## config.mk

```make
export PLATFORM = ihp-sg13g2
export DESIGN_NAME = regbank_4x64_sb_flat
export DESIGN_NICKNAME = d
export VERILOG_FILES = /design/src/rtl/regbank_4x64_sb_if.sv /design/src/rtl/regbank_4x64_sb.sv /design/src/flat_wrapper.sv
export SDC_FILE = /design/constraint.sdc
export NUM_CORES = 1
export LEC_CHECK = 0
export ABC_CLOCK_PERIOD_IN_PS = 1170
export BUFFER_PORTS_ARGS = -buffer_cell sg13g2_buf_2
export CAP_MARGIN = 20
export CORE_UTILIZATION = 50
export CTS_BUF_LIST = sg13g2_buf_8 sg13g2_buf_16
export CTS_CLUSTER_SIZE = 4
export DETAILED_ROUTE_END_ITERATION = 10
export PLACE_DENSITY = 0.71
export SLEW_MARGIN = 15
export SYNTH_ARGS = -nofsm -noshare
export SYNTH_HDL_FRONTEND = slang
export SYNTH_SLANG_ARGS = --single-unit
```

## constraint.sdc

```tcl
create_clock -name clk -period 1.17 [get_ports clk]
set_input_delay 0.0585 -clock clk [delete_from_list [all_inputs] [get_ports clk]]
set_output_delay 0.0585 -clock clk [all_outputs]
set_load 0.01 [all_outputs]
```

## src/rtl/regbank_4x64_sb_if.sv

```systemverilog
// Writeback, read and issue signals of the 4x64 register bank with scoreboard.
// The master drives writes, read addresses and issue requests; the slave is the bank.
interface regbank_4x64_sb_if #(
  parameter int WIDTH = 64
);
  logic [3:0]       wr_en;
  logic [WIDTH-1:0] wr_data;
  logic [1:0]       rd_addr_a;
  logic [1:0]       rd_addr_b;
  logic [WIDTH-1:0] rd_data_a;
  logic [WIDTH-1:0] rd_data_b;
  logic             issue_valid;
  logic [1:0]       issue_dst;
  logic [1:0]       issue_src_a;
  logic [1:0]       issue_src_b;
  logic             stall;
  logic [3:0]       busy;
  logic             onehot_err;

  modport master (
    output wr_en, wr_data, rd_addr_a, rd_addr_b,
    output issue_valid, issue_dst, issue_src_a, issue_src_b,
    input  rd_data_a, rd_data_b, stall, busy, onehot_err
  );

  modport slave (
    input  wr_en, wr_data, rd_addr_a, rd_addr_b,
    input  issue_valid, issue_dst, issue_src_a, issue_src_b,
    output rd_data_a, rd_data_b, stall, busy, onehot_err
  );
endinterface

```

## src/rtl/regbank_4x64_sb.sv

```systemverilog
// 4-entry register bank, 2 read / 1 write, with write-to-read bypass and a
// busy-bit scoreboard that stalls issue while a source or destination is pending.
module regbank_4x64_sb #(
  parameter int WIDTH = 64
) (
  input logic              clk,
  input logic              reset,
  regbank_4x64_sb_if.slave bus
);

  logic [WIDTH-1:0] regs_q [4];
  logic [WIDTH-1:0] regs_d [4];
  logic [3:0]       busy_q;
  logic [3:0]       busy_d;
  logic             onehot_err_q;
  logic             onehot_err_d;

  logic             multi_hot;
  logic [3:0]       legal_we;
  logic [3:0]       eff_busy;
  logic [3:0]       set_mask;
  logic             stall;

  // x & (x-1) is nonzero exactly when two or more bits are set; such writes are dropped.
  always_comb begin
    multi_hot    = |(bus.wr_en & (bus.wr_en - 4'd1));
    legal_we     = multi_hot ? 4'b0000 : bus.wr_en;
    eff_busy     = busy_q & ~legal_we;
    stall        = bus.issue_valid & (eff_busy[bus.issue_src_a] |
                                      eff_busy[bus.issue_src_b] |
                                      eff_busy[bus.issue_dst]);
    set_mask     = (bus.issue_valid && !stall) ? (4'b0001 << bus.issue_dst) : 4'b0000;
    // Set is OR'd after the clear so a new producer on the same register wins.
    busy_d       = eff_busy | set_mask;
    onehot_err_d = multi_hot;
  end

  for (genvar gi = 0; gi < 4; gi++) begin : g_reg_next
    assign regs_d[gi] = legal_we[gi] ? bus.wr_data : regs_q[gi];
  end

  always_ff @(posedge clk) begin
    if (!reset) begin
      for (int i = 0; i < 4; i++) begin
        regs_q[i] <= '0;
      end
      busy_q       <= 4'b0000;
      onehot_err_q <= 1'b0;
    end else begin
      for (int i = 0; i < 4; i++) begin
        regs_q[i] <= regs_d[i];
      end
      busy_q       <= busy_d;
      onehot_err_q <= onehot_err_d;
    end
  end

  assign bus.rd_data_a  = legal_we[bus.rd_addr_a] ? bus.wr_data : regs_q[bus.rd_addr_a];
  assign bus.rd_data_b  = legal_we[bus.rd_addr_b] ? bus.wr_data : regs_q[bus.rd_addr_b];
  assign bus.stall      = stall;
  assign bus.busy       = busy_q;
  assign bus.onehot_err = onehot_err_q;

endmodule

```

## src/flat_wrapper.sv

```systemverilog
// flat-port wrapper written by rule: the top's interface ports become plain ports
module regbank_4x64_sb_flat 
#(
  parameter int WIDTH = 64
)
  (clk, reset, bus_wr_en, bus_wr_data, bus_rd_addr_a, bus_rd_addr_b, bus_issue_valid, bus_issue_dst, bus_issue_src_a, bus_issue_src_b, bus_rd_data_a, bus_rd_data_b, bus_stall, bus_busy, bus_onehot_err);
  regbank_4x64_sb_if #(.WIDTH(WIDTH)) bus_i ();
  input logic clk;
  input logic reset;
  input wire logic [$bits(bus_i.wr_en)-1:0] bus_wr_en;
  input wire logic [$bits(bus_i.wr_data)-1:0] bus_wr_data;
  input wire logic [$bits(bus_i.rd_addr_a)-1:0] bus_rd_addr_a;
  input wire logic [$bits(bus_i.rd_addr_b)-1:0] bus_rd_addr_b;
  input wire logic [$bits(bus_i.issue_valid)-1:0] bus_issue_valid;
  input wire logic [$bits(bus_i.issue_dst)-1:0] bus_issue_dst;
  input wire logic [$bits(bus_i.issue_src_a)-1:0] bus_issue_src_a;
  input wire logic [$bits(bus_i.issue_src_b)-1:0] bus_issue_src_b;
  output wire logic [$bits(bus_i.rd_data_a)-1:0] bus_rd_data_a;
  output wire logic [$bits(bus_i.rd_data_b)-1:0] bus_rd_data_b;
  output wire logic [$bits(bus_i.stall)-1:0] bus_stall;
  output wire logic [$bits(bus_i.busy)-1:0] bus_busy;
  output wire logic [$bits(bus_i.onehot_err)-1:0] bus_onehot_err;
  assign bus_i.wr_en = bus_wr_en;
  assign bus_i.wr_data = bus_wr_data;
  assign bus_i.rd_addr_a = bus_rd_addr_a;
  assign bus_i.rd_addr_b = bus_rd_addr_b;
  assign bus_i.issue_valid = bus_issue_valid;
  assign bus_i.issue_dst = bus_issue_dst;
  assign bus_i.issue_src_a = bus_issue_src_a;
  assign bus_i.issue_src_b = bus_issue_src_b;
  assign bus_rd_data_a = bus_i.rd_data_a;
  assign bus_rd_data_b = bus_i.rd_data_b;
  assign bus_stall = bus_i.stall;
  assign bus_busy = bus_i.busy;
  assign bus_onehot_err = bus_i.onehot_err;
  regbank_4x64_sb #(.WIDTH(WIDTH)) u_core (.clk(clk), .reset(reset), .bus(bus_i));
endmodule
```

==> results of run 1 <==
-- report_power, final --
| part | switching [uW] | internal (uW) |
|---|---|---|
| logic | 1080 | 1380 |
| registers | 101 | 12400 |
| clock network | 4050 | 11900 |
-- cells in the final DEF, fill, tap and decap left out, drive strengths merged --
cell type    netlist  final
a21oi            135    135
a221oi             4      4
a22oi              3      3
and2             130    130
buf              201    571
dfrbpq           261    261
dlygate4sd3        0     72
inv                9     11
mux2             256    256
mux4             128    128
nand2            135    135
nand2b             2      2
nand3            132    132
nand3b             1      1
nand4              4      4
nor2               4      4
nor2b              8      8
nor3               3      3
o21ai              7      7
or2                2      2
tiehi              1    261
-- state kept, by name, indices dropped and copies added, names as in the netlist --
| name | flops |
|---|---|
| u_core.bus.busy | 4 |
| u_core.regs_q | 256 |
| u_core.bus.onehot_err | 1 |
-- through the flow --
stage	cells	setup WS (ns)	instance area (sq um)	power, uW	hold WS [ns]
6_report	2130	-0.209	40200	30900	0.0417
5_1_grt	2130	-0.292	40200	31500	0.0221
4_1_cts	2130	-0.198	39500	30800	0.0201
3_5_place_dp	1937	-0.132	33600	14700	0.279
3_3_place_gp	1937	-0.103	33600	14600	0.275
2_1_floorplan	1686	0.150	30800	14000	0.174
-- routing by layer --
layer,vias to the layer above,part of all wire (%),track usage [%]
Metal1,6610,-,-
Metal2,6047,54,28.9
Metal3,303,43,17.5
Metal4,2,3.7,0.271
Metal5,-,0.029,0
-- critical path, stage by stage (launching register included) --
cell	delay [ns]
dfrbpq_2	0.18
inv_2	0.03
a21oi_2	0.03
a221oi_1	0.22
buf_2	0.13
nand3_1	0.12
and2_1	0.12
buf_2	0.08
-- final cells by class --
cell class | count | area share (%)
multi-input cells | 954 | 36.2
flip-flops and latches | 261 | 31.9
repair buffers | 546 | 16.1
clock buffers | 97 | 10.9
tie cells | 261 | 4.71
inverters | 9 | 0.135
clock inverters | 2 | 0.0316
-- logic make-up (layout without fill, tap and decap cells) --
kind of cell,count (synthesis),count (layout)
AND/OR/NAND/NOR,421,421
other,1,261
buffers and inverters,210,654
AO/OA/AOI/OAI,149,149
multiplexers,384,384
flip-flops,261,261
-- final timing paths --
| path | slack [ns] | to |
|---|---|---|
| setup / recovery | -0.21 | bus_stall |
| hold / removal | 0.04 | u_core.regs_q[1][12] |
| setup reg to reg | 0 | u_core.bus.busy[1] |
| hold reg to reg | 0.31 | u_core.regs_q[1][28] |
-- repair_timing --
action	4_1_cts	5_1_grt
gates resized for setup	32	71
setup buffers	23	10
endpoints found under the setup margin	125	132
pin swaps	7	17
hold buffers	72	0
endpoints found under the hold margin	261	0
==> summary.txt, run 1 <==
Reg area -> 12,800 sq um
Global Route Usage Sum -> 11.4%
post-synth top area cell -> dfrbpq_1
antenna viol nets, final -> 0
Post-synth top flop -> dfrbpq_1
Final nets -> 2,197
CP required -> 1.11 ns
most instantiated library cell after synthesis -> dfrbpq_1
Core ar. -> 57,200 sq um
largest net degree at the start of global routing -> 17
post-synthesis simple-gate area fraction -> 12.4%
clk buf depth -> 3
clk sink count -> 261
fillers -> 2,347
pwr dens -> 769 nW/um^2
Max-Cap Viols -> 0
Worst Hold Path Cells -> 5
initial antenna violation count -> 0
Final Skew -> 0.00243 ns
multiplexer share of the synthesized area -> 32.9%
Remaining DRCs -> 0
top cells by count, synth -> 261 x dfrbpq_1, 256 x mux2_1, 157 x buf_1, 135 x nand2_1, 134 x a21oi_1
largest family of logic cells by synthesized area -> multiplexers
pins over their slew limit -> 0
Die Ht -> 275 microns
HP Class -> in -> reg
n_diodes -> 0
Critical Path Start Type -> flip-flop
H-tree depth -> 4
first-pass GRT wire length -> 102,000 microns
hold path start -> bus_wr_en[0]
Placement Rows -> 63
status -> finished with violations
Die X -> 275 microns
Starting Density -> 50.6%
fmax -> 0.725 GHz
Vias -> 13,000
CTS buffer count -> 83
Multi-input gate area -> 14,500 sq um
failing checks -> max-fanout violations, negative setup slack
critical path type -> reg -> out
Setup crit start -> u_core.bus.busy[1]
Post-Route Setup TNS -> -0.219 ns
TAP cells -> 0
# port buffers -> 214
Final Cycle Share -> 118%
Tmin final -> 1.38 ns
Worst Setup End Kind -> output pin
reg-to-reg critical path startpoint -> u_core.bus.busy[1]
Cells after Synth -> 1,426
Syn-to-layout area delta -> 38.9%
DR WL/cell -> 31.9 microns
Clock Latency Late Sink -> 0.40 ns
relative slew slack -> 88.7%
Synth cell types -> 25
Reg clk slew, reported paths -> 0.02 ns
Metal4 wire length -> 2540 microns
RSZ-0062 raised after global routing -> yes
Metal3 Wirelength -> 28,900 microns
LEAKAGE -> 1.45 uW
final core utilization -> 70.3%
crit path max fanout -> 3
reg2reg path depth -> 9
Avg Vias per Cell -> 6.09
number of synthesized register bits -> 261
GP Congestion -> 0.540
Initial DRT Pass Iterations -> 5
die area -> 75,900 sq um
xor/xnor share of the synthesized area -> 0%
Seq/Total Area, Yosys -> 44.2%
dpl hpwl -> 49,600 microns
initial drt markers -> 643
IO Count -> 215
layout cell share with drive strength beyond 1 -> 22.0%
final setup margin -> -0.209 ns
Synth top area share -> 44.2%
number of global-route vias before repair -> 13,600
CTS tree -> built
Post-Syn Area per Cell -> 20.3 sq um
Least-Margin Pin Slew -> 0.282 ns
worst path arrival time -> 1.32 ns
drt total wl -> 68,000 microns
Setup Viol. Count Final -> 4
Max VDD drop -> 0.0322 V
YS warnings -> 1
Post-Syn Area -> 28,900 sq um
Final Hold Fails -> 0
pins over their fanout limit -> 1
ranking of synthesized cells by area -> dfrbpq_1 44%, mux4_1 17%, mux2_1 16%
compound-gate portion of the synthesized area -> 4.79%
Congestion Overflow GR -> 0
Metal2 wire length -> 36,500 microns
CTS root buf -> buf_8
(Power assumes the default switching activity.)
==> inputs of run 2 (changes only) <==
--- a/config.mk
+++ b/config.mk
@@ -13,7 +13,7 @@
 export CTS_CLUSTER_SIZE = 4
 export DETAILED_ROUTE_END_ITERATION = 10
 export PLACE_DENSITY = 0.71
-export SLEW_MARGIN = 15
+export SLEW_MARGIN = 20
 export SYNTH_ARGS = -nofsm -noshare
 export SYNTH_HDL_FRONTEND = slang
 export SYNTH_SLANG_ARGS = --single-unit
==> constraint.sdc (replaced) <==
create_clock -name clk -period 1.17 [get_ports clk]
set_input_delay 0.117 -clock clk [delete_from_list [all_inputs] [get_ports clk]]
set_output_delay 0.117 -clock clk [all_outputs]
set_load 0.01 [all_outputs]
==> run 2 against run 1 <==
The run still ends with max-fanout violations, negative setup slack unresolved. Worst setup slack better by 0.0072 ns. Die area stayed put. Clock skew is 0.0014 ns lower. Fmax is 0.52% higher. Clock-buffer cell count stayed put. Flip-flop and latch count stayed put. Clock power hardly changed. Sequential share of layout area is 0.32 points lower. Final cell count is 0.70% higher. Hold slack better by 0.016 ns.
==> summary.txt, run 2 (synthesis results as in run 1) <==
Gate power share -> 8.1%
fillers -> 2,317
Tmin final -> 1.37 ns
clk buf depth -> 3
Die X -> 275 microns
Starting Density -> 50.6%
reg-to-reg critical path startpoint -> u_core.bus.busy[2]
Core ar. -> 57,200 sq um
Remaining DRCs -> 0
final setup margin -> -0.202 ns
initial drt markers -> 713
Max-Cap Viols -> 0
Initial DRT Pass Iterations -> 5
Setup Viol. Count Final -> 133
Int Pwr -> 25,700 uW
Final Hold Fails -> 0
Congestion Overflow GR -> 0
Die Ht -> 275 microns
dpl hpwl -> 49,300 microns
IO Count -> 215
Buf/Inv on CP -> 8
Reg clk slew, reported paths -> 0.02 ns
first-pass GRT wire length -> 103,000 microns
commonest non-fill, non-tap cells in the layout -> 261 x tiehi, 256 x mux2_1, 253 x dfrbpq_1, 252 x buf_2, 144 x buf_1
R2R Setup Slk -> -0.20 ns
RSZ-0062 raised after global routing -> yes
number of global-route vias before repair -> 13,600
relative slew slack -> 88.8%
clock power share -> 51.7%
Flop pwr share -> 40.2%
Top reg by flops -> u_core.regs_q
Placement Rows -> 63
fmax -> 0.729 GHz
antenna viol nets, final -> 0
drt total wl -> 68,600 microns
H-tree depth -> 4
Net Sw Power -> 5300 uW
pins over their fanout limit -> 1
r2r endpoint -> u_core.bus.busy[2]
worst-path cell chain -> inv_2 -> a21oi_2 -> a221oi_1 -> buf_1 -> buf_1 -> buf_1 -> buf_1 -> buf_1 -> buf_2 -> nand4_1 -> buf_2 -> o21ai_1
pwr dens -> 764 nW/um^2
worst path arrival time -> 1.64 ns
LEAKAGE -> 1.43 uW
CP required -> 1.44 ns
Worst path max stage delay -> 0.19 ns
switching part of the total -> 17.1%
# port buffers -> 214
largest net degree at the start of global routing -> 17
most common cell after layout, fill and taps aside -> tiehi
critical path type -> reg -> reg
Metal2 wire length -> 37,000 microns
Final Cycle Share -> 117%
clk sink count -> 261
CTS root buf -> buf_8
Least-Margin Pin Slew -> 0.282 ns
Max VDD drop -> 0.0147 V
Worst Setup End Kind -> flip-flop
Global Route Usage Sum -> 11.5%
slowest CP cell -> dfrbpq_2
n_diodes -> 0
final core utilization -> 71.0%
Metal4 wire length -> 2540 microns
Vias -> 13,000
die area -> 75,900 sq um
DR WL/cell -> 32.0 microns
CP dominant cell by count -> buf_1
Clock Latency Late Sink -> 0.40 ns
failing checks -> max-fanout violations, negative setup slack
Post-Route Setup TNS -> -16.07 ns
HP Class -> in -> reg
CTS tree -> built
crit path max fanout -> 3
Final Skew -> 0.000980 ns
Avg Vias per Cell -> 6.08
Setup crit start -> u_core.bus.busy[2]
Metal3 Wirelength -> 29,100 microns
number of flip-flops in the largest register -> 256
TAP cells -> 0
pins over their slew limit -> 0
reg2reg path depth -> 12
Critical Path Start Type -> flip-flop
layout cell share with drive strength beyond 1 -> 21.8%
CP endpoint -> u_core.bus.busy[2]
Syn-to-layout area delta -> 40.2%
initial antenna violation count -> 0
kind of cell adding the most delay to the critical path -> buffers and inverters
Final nets -> 2,212
Critical Path Stages -> 12
CTS buffer count -> 83
status -> finished with violations
GP Congestion -> 0.537
==> run 2: cell types whose count changed in the layout (fill, tap and decap cells not counted), sizes merged <==
cell,previous run,this run
buf,571,589
dlygate4sd3,72,69
==> run 2: worst min-delay path by stage <==
| stage | startpoint | endpoint | cells past startpoint |
|---|---|---|---|
| 3_3_place_gp | u_core.regs_q[2][34] | u_core.regs_q[2][34] | 2 |
| 5_1_grt | bus_wr_en[0] | u_core.bus.onehot_err | 3 |
| 2_1_floorplan | bus_issue_valid | u_core.bus.busy[0] | 2 |
| 6_report | bus_wr_en[0] | u_core.bus.onehot_err | 3 |
| 4_1_cts | bus_wr_en[0] | u_core.bus.onehot_err | 3 |
| 3_5_place_dp | u_core.regs_q[2][34] | u_core.regs_q[2][34] | 2 |
==> run 2: layout make-up <==
class | count | area [sq um] | area share [%]
multi-input cells | 954 | 14500 | 35.8
clock buffers | 97 | 4380 | 10.8
tie cells | 261 | 1890 | 4.67
clock inverters | 2 | 12.7 | 0.0313
repair buffers | 561 | 6880 | 17.0
inverters | 9 | 52.6 | 0.130
flip-flops and latches | 261 | 12800 | 31.6
==> run 2: worst register-to-register path: stages, from the launching register on <==
cell and delay, ns:
dfrbpq_2 0.19, inv_2 0.03, a21oi_2 0.03, a221oi_1 0.19
buf_1 0.13, buf_1 0.07, buf_1 0.06, buf_1 0.07
buf_1 0.06, buf_2 0.08, nand4_1 0.11, buf_2 0.12
o21ai_1 0.09
==> run 2: through the flow <==
stage / worst slack, ns / total power [uW] / hold WS (ns) / instance area, sq um / cells
finish: -0.202 / 31000 / 0.0575 / 40600 / 2145
floorplan: 0.0331 / 14000 / 0.233 / 30800 / 1686
CTS: -0.192 / 30900 / 0.0401 / 40200 / 2130
global route: -0.307 / 31600 / 0.0115 / 40600 / 2145
detailed placement: -0.247 / 14700 / 0.304 / 33700 / 1947
global placement: -0.177 / 14600 / 0.293 / 33700 / 1947
==> run 2: routing by layer <==
metal,vias up,GRT usage (%),share of wire [%]
Metal1,6625,-,-
Metal5,-,0,0
Metal3,337,17.7,42
Metal4,0,0.361,3.7
Metal2,6073,29.3,54
==> run 2: what timing repair did <==
item | 4_1_cts | 5_1_grt
pin swaps | 14 | 16
endpoints found under the setup margin | 129 | 129
gates resized for setup | 103 | 29
endpoints found under the hold margin | 142 | 0
hold buffers | 69 | 0
cloned | 0 | 0
setup buffers | 15 | 19
==> run 2: power by group through the flow <==
stage | clock network [uW] | logic [uW] | registers (uW)
2_1_floorplan | 0 | 1500 | 12500
3_3_place_gp | 0 | 2120 | 12500
3_5_place_dp | 0 | 2150 | 12500
4_1_cts | 16100 | 2420 | 12500
5_1_grt | 16500 | 2670 | 12500
6_report | 16000 | 2510 | 12500
==> inputs of run 3 (changes only) <==
--- a/config.mk
+++ b/config.mk
@@ -8,11 +8,11 @@
 export ABC_CLOCK_PERIOD_IN_PS = 1170
 export BUFFER_PORTS_ARGS = -buffer_cell sg13g2_buf_2
 export CAP_MARGIN = 20
-export CORE_UTILIZATION = 50
+export CORE_UTILIZATION = 59
 export CTS_BUF_LIST = sg13g2_buf_8 sg13g2_buf_16
 export CTS_CLUSTER_SIZE = 4
 export DETAILED_ROUTE_END_ITERATION = 10
-export PLACE_DENSITY = 0.71
+export PLACE_DENSITY = 0.82
 export SLEW_MARGIN = 20
 export SYNTH_ARGS = -nofsm -noshare
 export SYNTH_HDL_FRONTEND = slang
==> run 3 against run 2 <==
The flow still finishes with violations (max-fanout violations, negative setup slack). Sequential power about the same. First-iteration DRC count increased by 87%. Global-route usage up 4.3 points. Power grew 0.84%. Critical path type is now reg -> out. Largest power group unchanged.
==> summary.txt, run 3 (synthesis results as in run 1) <==
status -> finished with violations
failing checks -> max-fanout violations, negative setup slack
CP required -> 1.05 ns
R2R Setup Slk -> -0.17 ns
first-pass GRT wire length -> 119,000 microns
Global Route Usage Sum -> 15.9%
initial drt markers -> 1,336
Tmin final -> 1.39 ns
TAP cells -> 0
Max VDD drop -> 0.0119 V
Final nets -> 2,223
drt total wl -> 81,200 microns
Syn-to-layout area delta -> 41.2%
Congestion Overflow GR -> 0
Metal4 wire length -> 7090 microns
Final Cycle Share -> 119%
antenna viol nets, final -> 0
Worst Setup End Kind -> output pin
Reg clk slew, reported paths -> 0.02 ns
die area -> 65,700 sq um
reg2reg path depth -> 11
RSZ-0062 raised after global routing -> yes
Least-Margin Pin Slew -> 0.279 ns
Final Hold Slack -> 0.0849 ns
DR WL/cell -> 37.7 microns
CTS tree -> built
Setup crit start -> u_core.bus.busy[1]
Remaining DRCs -> 0
reg-to-reg critical path startpoint -> u_core.bus.busy[1]
Final Skew -> 0.00771 ns
Initial DRT Pass Iterations -> 5
total power -> 31,300 uW
Critical Path Start Type -> flip-flop
dpl hpwl -> 50,000 microns
n_diodes -> 0
clk buf depth -> 3
Avg Vias per Cell -> 6.92
hold path endpoint -> u_core.bus.onehot_err
pins over their fanout limit -> 1
fmax -> 0.718 GHz
CTS buffer count -> 83
LEAKAGE -> 0.914 uW
Top reg by flops -> u_core.regs_q
fillers -> 1,419
Starting Density -> 59.7%
worst slack, placed -> -0.368 ns
Die X -> 256 microns
Max-Cap Viols -> 0
number of flip-flops in the largest register -> 256
Flop pwr share -> 39.9%
pwr dens -> 766 nW/um^2
relative slew slack -> 88.9%
critical path type -> reg -> out
clk sink count -> 261
crit path max fanout -> 3
Final Hold Fails -> 0
hold path start -> bus_wr_en[3]
CTS root buf -> buf_8
commonest non-fill, non-tap cells in the layout -> 261 x tiehi, 256 x mux2_1, 256 x buf_2, 253 x dfrbpq_1, 147 x buf_1
Metal2 wire length -> 42,800 microns
final setup margin -> -0.223 ns
clock power share -> 51.7%
Placement Rows -> 58
Net Sw Power -> 5520 uW
H-tree depth -> 4
Core ar. -> 48,400 sq um
HP Class -> in -> reg
initial antenna violation count -> 0
Gate power share -> 8.4%
largest net degree at the start of global routing -> 17
most common cell after layout, fill and taps aside -> tiehi
Int Pwr -> 25,700 uW
number of global-route vias before repair -> 14,600
pins over their slew limit -> 0
Worst Hold Path Cells -> 4
Metal3 Wirelength -> 31,100 microns
worst path arrival time -> 1.28 ns
switching part of the total -> 17.7%
GP Congestion -> 0.526
layout cell share with drive strength beyond 1 -> 21.9%
Die Ht -> 256 microns
Setup Viol. Count Final -> 133
# port buffers -> 214
r2r endpoint -> u_core.bus.busy[1]
Vias -> 14,900
Clock Latency Late Sink -> 0.40 ns
IO Count -> 215
## run 3: changes by cell type in the layout (fill, tap and decap cells not counted), sizes merged
| cell | change |
|---|---|
| dlygate4sd3 | +1 |
| buf | +10 |
## run 3: worst max path at each step
stage | endpoint | slack (ns)
final | bus_stall | -0.22
after global routing | bus_stall | -0.28
after CTS | bus_stall | -0.18
after detailed placement | bus_rd_data_b[39] | -0.37
after global placement | bus_rd_data_a[0] | -0.34
after floorplan | bus_rd_data_a[13] | 0.03
## run 3: cell type report
class                      instances  area [sq um]  area share (%)
multi-input combinational        954         14500            35.6
sequential                       261         12800            31.4
timing repair buffer             572          7160            17.5
clock buffer                      97          4380            10.7
tie                              261          1890            4.64
inverter                           9          54.4           0.133
clock inverter                     2          12.7          0.0311
## run 3: timing repair
item	4_1_cts	5_1_grt
gates resized for setup	79	21
endpoints found under the setup margin	129	139
endpoints found under the hold margin	141	0
setup buffers	28	4
pin swaps	15	8
hold buffers	70	0
## run 3: worst max-delay path, cell delays in order (launching register included)
cell and delay, ns:
dfrbpq_2 0.19, inv_2 0.04, a21oi_2 0.04, a221oi_1 0.21
nand3_1 0.20, and2_1 0.12, buf_2 0.09
## run 3: metrics by stage
stage               setup TNS [ns]  area, sq um  util [%]  cells
finish                      -18.02        40800      84.3   2156
global route                -28.91        40800      84.3   2156
CTS                         -12.15        40600      83.9   2156
detailed placement          -68.10        34100      70.4   1959
global placement            -55.18        34100      70.4   1958
floorplan                        0        30800         -   1686
## run 3: power groups by stage
stage | Clock (uW) | Combinational [uW] | Sequential, uW
floorplan | 0 | 1500 | 12500
finish | 16100 | 2640 | 12500
CTS | 16000 | 2500 | 12500
detailed placement | 0 | 2190 | 12500
global route | 16500 | 2770 | 12500
global placement | 0 | 2150 | 12500
## run 3: layer usage
metal / track usage, % / part of all wire (%) / up-vias
Metal1: - / - / 6653
Metal2: 42.9 / 53 / 7306
Metal3: 21.5 / 38 / 952
Metal4: 1.58 / 8.7 / 13
Metal5: 0 / 0.21 / -
